==> config.mk <==
export PLATFORM = asap7
export DESIGN_NAME = ps2_key_event_decoder
export DESIGN_NICKNAME = d
export VERILOG_FILES = /design/src/rtl/ps2_key_event_decoder.sv
export SDC_FILE = /design/constraint.sdc
export NUM_CORES = 1
export LEC_CHECK = 0
export BUFFER_PORTS_ARGS = -buffer_cell BUFx2_ASAP7_75t_R
export CAP_MARGIN = 10
export CORE_AREA = 2 2 22.7 31.1
export CORNER = WC
export DETAILED_ROUTE_END_ITERATION = 16
export DIE_AREA = 0 0 24.7 33.1
export PLACE_DENSITY = 0.43
export SKIP_LAST_GASP = 1
export SLEW_MARGIN = 20
export SYNTH_ARGS = -nofsm -noshare
export SYNTH_HDL_FRONTEND = slang
export SYNTH_SLANG_ARGS = --single-unit
export TNS_END_PERCENT = 10
==> constraint.sdc <==
# times in ps, capacitances in fF
create_clock -name clk -period 845 [get_ports clk]
set_input_delay 42.25 -clock clk [delete_from_list [all_inputs] [get_ports clk]]
set_output_delay 42.25 -clock clk [all_outputs]
set_load 1 [all_outputs]
==> src/rtl/ps2_key_event_decoder.sv <==
// PS/2 set-2 scancode decoder: make/break/E0/E1 sequences, modifier tracking,
// typematic repeat filtering and a first-word-fall-through event FIFO.
module ps2_key_event_decoder #(
    parameter int FIFO_DEPTH       = 8,
    parameter int COUNT_W          = 8,
    parameter int TYPEMATIC_FILTER = 1
) (
    input  logic                          clk,
    input  logic                          clrn,
    input  logic [7:0]                    in_data,
    input  logic                          in_valid,
    output logic                          in_ready,
    output logic                          ev_valid,
    input  logic                          ev_ready,
    output logic [13:0]                   ev_data,
    output logic [3:0]                    mods,
    output logic [COUNT_W-1:0]            key_count,
    output logic [13:0]                   last_event,
    output logic [$clog2(FIFO_DEPTH):0]   fifo_level,
    output logic                          seq_err
);
    localparam int AW = $clog2(FIFO_DEPTH);

    typedef enum logic [2:0] {S_IDLE, S_EXT, S_BRK, S_EXT_BRK, S_PAUSE} state_t;

    state_t        st, st_n;
    logic [2:0]    skip, skip_n;
    logic [5:0]    hk, hk_n;        // {ralt, lalt, rctrl, lctrl, rshift, lshift}
    logic          caps, caps_n;
    logic [8:0]    held;
    logic          held_vld;
    logic [AW-1:0] wr_ptr, rd_ptr;
    logic [13:0]   mem [FIFO_DEPTH];

    logic        acc, emit, is_brk, is_ext, err, drop, push, pop, full;
    logic [7:0]  code;
    logic [8:0]  key;
    logic [3:0]  mods_n;
    logic [13:0] ev_word;

    assign full     = fifo_level == (AW+1)'(FIFO_DEPTH);
    assign in_ready = !full;
    assign ev_valid = fifo_level != '0;
    assign ev_data  = ev_valid ? mem[rd_ptr] : '0;
    assign acc      = in_valid && in_ready;
    assign pop      = ev_valid && ev_ready;
    assign mods     = {caps, hk[5] | hk[4], hk[3] | hk[2], hk[1] | hk[0]};

    always_comb begin
        st_n   = st;
        skip_n = skip;
        emit   = 1'b0;
        is_brk = 1'b0;
        is_ext = 1'b0;
        err    = 1'b0;
        code   = in_data;
        if (acc) begin
            case (st)
                S_IDLE: case (in_data)
                    8'hE0: st_n = S_EXT;
                    8'hF0: st_n = S_BRK;
                    8'hE1: begin st_n = S_PAUSE; skip_n = 3'd7; end
                    8'hAA, 8'hFA, 8'hEE, 8'hFE, 8'h00, 8'hFF: ;
                    default: emit = 1'b1;
                endcase
                S_EXT: begin
                    st_n = S_IDLE;
                    case (in_data)
                        8'hF0:        st_n = S_EXT_BRK;
                        8'hE0, 8'hE1: err = 1'b1;
                        default: begin emit = 1'b1; is_ext = 1'b1; end
                    endcase
                end
                S_BRK, S_EXT_BRK: begin
                    st_n = S_IDLE;
                    if (in_data == 8'hE0 || in_data == 8'hF0 || in_data == 8'hE1)
                        err = 1'b1;
                    else begin
                        emit   = 1'b1;
                        is_brk = 1'b1;
                        is_ext = st == S_EXT_BRK;
                    end
                end
                S_PAUSE: begin
                    // the 7th trailing byte completes the pause sequence
                    if (skip == 3'd1) begin
                        st_n   = S_IDLE;
                        emit   = 1'b1;
                        is_ext = 1'b1;
                        code   = 8'hE1;
                    end
                    skip_n = skip - 3'd1;
                end
                default: st_n = S_IDLE;
            endcase
        end

        key  = {is_ext, code};
        drop = (TYPEMATIC_FILTER != 0) && emit && !is_brk && held_vld && held == key;
        push = emit && !drop;

        hk_n = hk;
        if (emit) begin
            case (key)
                9'h012: hk_n[0] = !is_brk;
                9'h059: hk_n[1] = !is_brk;
                9'h014: hk_n[2] = !is_brk;
                9'h114: hk_n[3] = !is_brk;
                9'h011: hk_n[4] = !is_brk;
                9'h111: hk_n[5] = !is_brk;
                default: ;
            endcase
        end
        caps_n  = caps ^ (push && !is_brk && key == 9'h058);
        mods_n  = {caps_n, hk_n[5] | hk_n[4], hk_n[3] | hk_n[2], hk_n[1] | hk_n[0]};
        ev_word = {is_ext, is_brk, mods_n, code};
    end

    always_ff @(posedge clk or negedge clrn) begin
        if (!clrn) begin
            st         <= S_IDLE;
            skip       <= '0;
            hk         <= '0;
            caps       <= 1'b0;
            held       <= '0;
            held_vld   <= 1'b0;
            key_count  <= '0;
            last_event <= '0;
            seq_err    <= 1'b0;
        end else begin
            st   <= st_n;
            skip <= skip_n;
            hk   <= hk_n;
            caps <= caps_n;
            if (err)
                seq_err <= 1'b1;
            if (push) begin
                last_event <= ev_word;
                if (!is_brk)
                    key_count <= key_count + 1'b1;
            end
            if (push && !is_brk) begin
                held     <= key;
                held_vld <= 1'b1;
            end else if (emit && is_brk && held_vld && held == key) begin
                held_vld <= 1'b0;
            end
        end
    end

    // push only happens when not full, so a simultaneous pop never overflows
    always_ff @(posedge clk or negedge clrn) begin
        if (!clrn) begin
            wr_ptr     <= '0;
            rd_ptr     <= '0;
            fifo_level <= '0;
        end else begin
            if (push) wr_ptr <= wr_ptr + 1'b1;
            if (pop)  rd_ptr <= rd_ptr + 1'b1;
            case ({push, pop})
                2'b10:   fifo_level <= fifo_level + 1'b1;
                2'b01:   fifo_level <= fifo_level - 1'b1;
                default: ;
            endcase
        end
    end

    always_ff @(posedge clk) begin
        if (push) mem[wr_ptr] <= ev_word;
    end
endmodule

**After elaboration in Yosys (flattened, before gate mapping)**

Memory sizes are Yosys's and may differ from the RTL's.
Cells that the tools add are included.
W data, S select, Z words.

- Memories: 1
- Register bits after elaboration: 56
- RAM bits: 112
- Word-level logic and storage cells: 120
- Input bits: 12
- Output and inout port bits: 47

- Mux-type cells: 37
- Bitwise gates (word level): 8
- Eq/ne operators: 27
- Add/subtract/negate cells: 6
- Reduce and logical (&&, ||, !) cells: 29

Memory list:

| memory | words | bits a word | rd ports | clocked after memory_dff | wr ports | RTL line | text |
|---|---|---|---|---|---|---|---|
| mem | 8 | 14 | 1 | 0 | 1 | 33 | `logic [13:0] mem [FIFO_DEPTH];` |

Operators by type and width:

| operator | count |
|---|---|
| $eq A8 B8 Y1 const B | 8 |
| $eq A9 B5 Y1 const B | 3 |
| $mux W8 | 3 |
| $mux W1 | 22 |
| $eq A9 B7 Y1 const B | 2 |
| $eq A9 B9 Y1 const B | 2 |
| $pmux W3 S3 | 2 |
| $mux W14 | 1 |
| $logic_and A1 B1 Y1 | 11 |
| $eq A9 B9 Y1 | 1 |
| $reduce_or A9 Y1 | 1 |
| $add A8 B1 Y8 const B | 1 |
| $logic_not A8 Y1 | 1 |
| $pmux W4 S2 | 1 |
| $add A3 B1 Y3 const B | 2 |
| $eq A3 B1 Y1 const B | 2 |
| $eq A3 B2 Y1 const B | 2 |
| $mux W3 | 2 |
| $mux W6 | 1 |
| $or A1 B1 Y1 | 6 |
| $pmux W3 S2 | 1 |
| $reduce_and A3 Y1 | 2 |
| $reduce_bool A2 Y1 | 3 |
| $add A4 B1 Y4 const B | 1 |
| other kinds (21) | 26 |

**Logic depth before layout (Yosys ltp)**

- Word-level depth: 15
- Depth in mapped cells: 18
- Gate-level depth less buffers: 13

**Worst setup path before layout**

Ideal clock, no wire load.

- Path type: flip-flop to flip-flop
- Start: register st[1]
- End: register fifo_level[2]
- Setup slack: 20.5 ps
- Setup time: 34.3 ps
- Cell stages (with the launch flop): 18
- Data required time: 810.7 ps
- Arrival: 790.2 ps
- Period minus slack after synthesis: 824.5 ps
- Path buffers: 4
- Cells stage by stage: DFFASRHQNx1 AND2x4 OA211x2 BUFx3 AND3x1 BUFx3 AO221x1 AOI21x1 AND3x1 BUFx6f NOR2x1 BUFx6f NOR2x1 FAx1 OR4x1 OAI22x1 AOI211x1 XNOR2x2

- Word-level cells in the longest chain between the ends: 12
- Elaborated cells between the ends (all ways): 26
- Those cells by class: eq/ne: 7; mux: 10; reduce/logical: 9

RTL lines:

| what | RTL line | text |
|---|---|---|
| start: declaration | 26 | `state_t st, st_n;` |
| start signal: assignment | 131 | `st <= st_n;` |
| branches (longest 9 deep; another with $eq A9 B9 Y1) | -- |  |
| $logic_and A1 B1 Y1 * | 100 | `push = emit && !drop;` |
| $eq A2 B1 Y1 or $eq A2 B2 Y1 (tied branches) | 160 | `case ({push, pop})` |
| $pmux W4 S2 or $reduce_bool A2 Y1 (tied branches) | -- |  |
| end signal: assignment | 161 | `2'b10: fifo_level <= fifo_level + 1'b1;` |
| end signal: assignment | 162 | `2'b01: fifo_level <= fifo_level - 1'b1;` |
| end: declaration | 19 | `output logic [$clog2(FIFO_DEPTH):0] fifo_level,` |

Mark *: on every way between the ends.
A chain may end at the register's enable or synchronous reset.

**Final worst setup path**

- Start: register fifo_level[2]
- End: memory mem[4][8]

- Word-level cells in the longest chain between the ends: 12
- Elaborated cells between the ends (all ways): 22
- Those cells by class: eq/ne: 4; mux: 9; bitwise: 1; reduce/logical: 8

RTL lines:

| what | RTL line | text |
|---|---|---|
| $eq A4 B4 Y1 * | 41 | `assign full = fifo_level == (AW+1)'(FIFO_DEPTH);` |
| $logic_not A1 Y1 * | 42 | `assign in_ready = !full;` |
| $logic_and A1 B1 Y1 * | 45 | `assign acc = in_valid && in_ready;` |
| branches (longest 9 deep; another with $eq A9 B9 Y1) | -- |  |
| end: declaration | 33 |  |

Marked as above.

==> summary.md <==
| Metric | Value |
|---|---|
| Total power | between 1000 and 1500 uW |
| Min Clock Period, post-route | 778 ps |
| Drt via density | 7.25 |
| Arrival @ worst endpoint | 864 ps |
| Primary FF master, synth | DFFHQNx1 |
| Area Overhead vs Synth | 12.4% |
| WL final | 3730 um |
| Total number of vias | 9644 |
| Largest area contributor in the netlist | DFFHQNx1 |
| Post-DRT Antenna Nets | 0 |
| Die H | 33.1 um |
| Cts repair resizes | 0 |
| Share of layout cells above drive strength 1 | 30.6% |
| Top delay family on crit path | buffers and inverters |
| Post-Syn Instances | 1018 |
| Io pins | between 50 and 60 |
| DRT iter0 DRCs | 187 |
| Setup Skew | roughly 11 ps |
| Number of global-route vias before repair | 8598 |
| Status | finished clean |
| Nets | 1117 |
| Setup violators final | 0 |
| Library cells used by synthesis | 46 |
| CTS tree | built |
| Final Hold Viols | 0 |
| Leakage | 1.66 uW |
| I/O Buffers | between 50 and 60 |
| Worst Max-Slew Pin Slew | 238 ps |
| Crit. End Element | flip-flop |
| Clock Latency Late Sink | 117 ps |
| Final Max Slew Viols | 0 |
| Fin crit share | between 90 and 100% |
| WS Path Type | reg -> reg |
| Critical path cell sequence | NAND3x2 > OA211x2 > AO32x1 > AO32x1 > AND3x1 > AND3x1 > BUFx6f > BUFx6f > NOR2x2 > BUFx2 > AOI21x1 |
| IR drop worst, VDD | roughly 2.0 mV |
| Final Util | 25.5% |
| Pre-antenna DRT Iters | 4 |
| Clock slew at reported path FFs | between 20 and 25 ps |
| Req. time, crit path | approximately 930 ps |
| Longest Clk Path Bufs | 2 |
| H-tree depth | 4 |
| Post-synth top area share | about a quarter |
| Wire length on M2 | about 1400 um |
| RSZ-0062 raised after global routing | false |
| Post-synth top cells | INVx1 (114), DFFHQNx1 (112), OR3x1 (107) |
| Max-Cap Viols | 0 |
| Synth area leaders | DFFHQNx1 (24%), DFFASRHQNx1 (16%), OA21x2 (7.2%) |
| Pwr Density | 6690 nW/um2 |
| Setup bufs post-CTS | 0 |
| CTS sink cnt | 168 |
| Tot GR Track Use | ~5.4% |
| Slew HR | 25.6% |
| HPWL Detailed | 2620 um |
| Pin count of the biggest net entering global routing | 81 |
| Setup_tns | 0 ps |
| # rows | between 100 and 150 |
| DIE WIDTH | 24.7 um |
| M3 wire length | 2010 um |
| Post-CTS Hold Buffers | 2 |
| Count leader, synth | INVx1 |
| FFs w/ async S/R, synth | 33.3% |
| Mapped Area | 135 um2 |
| Sequential share of the synthesized area | 39.8% |
| GR Overflow Total | 0 |
| Max frequency | between 1000 and 1500 MHz |
| RD Place Congestion | 0.565 |
| Root Driver | BUFx8 |
| M4 WL | 222 um |
| Syn Area/Cell | 0.133 um2 |
| DRC Markers | 0 |
| Register bit total from synthesis | 168 |
| Core footprint | 596 um2 |
| CP Buf/Inv Count | 3 |
| Startpoint types | flip-flop |
| N_diodes | 0 |
| First-pass GRT wire length | 5450 um |
| Slowest stage cell, crit path | DFFASRHQNx1 |
| Syn. warnings | 1 |
| Max incr delay on CP | 127 ps |
| Num CTS Buffers | 17 |
| Min-delay worst type | in -> reg |
| Initial core utilization | between 20 and 25% |
| Die Area | 818 um2 |
| Critical Path Fanout Max | 74 |
| Per-cell routed wire length | 2.80 um |
[through the flow]
stage | hold WS [ps] | setup slack (ps) | cell area, um2 | cells
after floorplan | 14.0 | 20.5 | 138 | 1073
after global placement | 75.5 | 94.5 | 143 | 1295
after detailed placement | 73.3 | 89.1 | 143 | 1295
after CTS | 6.19 | 80.6 | 152 | 1329
after global routing | 6.51 | 45.7 | 152 | 1331
final | 10.3 | 66.6 | 152 | 1331
[state kept, by name (all words and copies together) (netlist names)]
signal,flops
caps,1
st,3
held_vld,1
key_count,8
hk,6
skip,3
held,9
mem,112
seq_err,1
fifo_level,4
last_event,14
rd_ptr,3
wr_ptr,3
[tightest hold or removal path, delay by kind of cell]
kind	cells	cell delay, ps
compound gates	1	28
simple gates	2	42
buf+inv	1	35
[metal layers]
metal / global-route usage (%) / share of wire (%) / vias to the layer above
M1: - / - / 3630
M2: 11.3 / 38 / 5551
M3: 12.0 / 54 / 399
M4: 1.49 / 5.9 / 64
M5: 1.31 / 2.4 / 0
M6: 0 / 0 / 0
M7: 0 / 0 / -
[logic make-up (layout without fill, tap and decap cells)]
logic type / count (synthesis) / count (layout) / synth area share (%)
XOR/XNOR: 17 / 17 / 2.03
adder cells (fa/ha/maj): 2 / 2 / 0.248
buffers and inverters: 202 / 246 / 9.90
AND/OR/NAND/NOR: 308 / 308 / 21.4
flip-flops: 168 / 168 / 39.8
AO/OA/AOI/OAI: 320 / 320 / 26.6
other: 1 / 56 / 0.0323
[layout make-up]
cell class,instances,area [um2]
fill,2639,444
timing repair buffer,99,7.99
sequential,168,53.9
clock inverter,8,1.46
inverter,115,5.06
multi-input combinational,647,68.1
clock buffer,24,7.04
tie,56,2.45
tap,214,6.24
[cell usage in the layout, fill, tap and decap left out, types with 2 or more instances in the layout]
master | synthesis | final
INVx1 | 114 | 114
DFFHQNx1 | 112 | 112
OR3x1 | 107 | 107
OA21x2 | 96 | 96
BUFx2 | 47 | 93
NAND2x1 | 78 | 78
AOI21x1 | 70 | 70
OA211x2 | 59 | 59
DFFASRHQNx1 | 56 | 56
TIEHIx1 | 1 | 56
OAI21x1 | 50 | 50
OR4x1 | 37 | 37
AND3x1 | 33 | 33
AO21x1 | 22 | 22
BUFx16f | 0 | 18
XNOR2x2 | 15 | 15
AND2x2 | 14 | 14
NOR2x1 | 10 | 10
NOR2x2 | 8 | 8
AO32x1 | 6 | 6
OAI22x1 | 5 | 5
AND4x1 | 4 | 4
OR4x2 | 4 | 4
INVx3 | 1 | 3
OR2x2 | 3 | 3
BUFx24 | 0 | 3
BUFx3 | 25 | 3
AND2x4 | 2 | 2
XNOR2x1 | 2 | 2
NOR3x1 | 2 | 2
AOI211x1 | 2 | 2
OA31x2 | 2 | 2
OA22x2 | 2 | 2
OR5x1 | 2 | 2
AOI22x1 | 2 | 2
CKINVDCx5p33 | 0 | 2
INVx5 | 0 | 2
BUFx6f | 9 | 2
BUFx5 | 0 | 2
[path summary, 6_finish.rpt]
| path | startpoint | endpoint | slack, ps | depth (start not counted) |
|---|---|---|---|---|
| worst max register to register | fifo_level[2] | mem[4][8] | 67 | 11 |
| worst max-delay path | fifo_level[2] | mem[4][8] | 67 | 11 |
| worst min register to register | mem[1][1] | mem[1][1] | 76 | 1 |
| max in group asynchronous | clrn | held[7] | 757 | 3 |
| min in group asynchronous | clrn | last_event[0] | 14 | 3 |
| worst min-delay path | in_data[4] | seq_err | 10 | 4 |
[where the power goes]
part           total, uW  leakage (uW)  switching [uW]  internal [uW]
Sequential           348         0.495            50.3            298
Combinational        439          1.00             219            219
Clock                231         0.167            85.3            145
Total               1020          1.66             355            661
No activity file was read; power rests on OpenSTA's default activity.
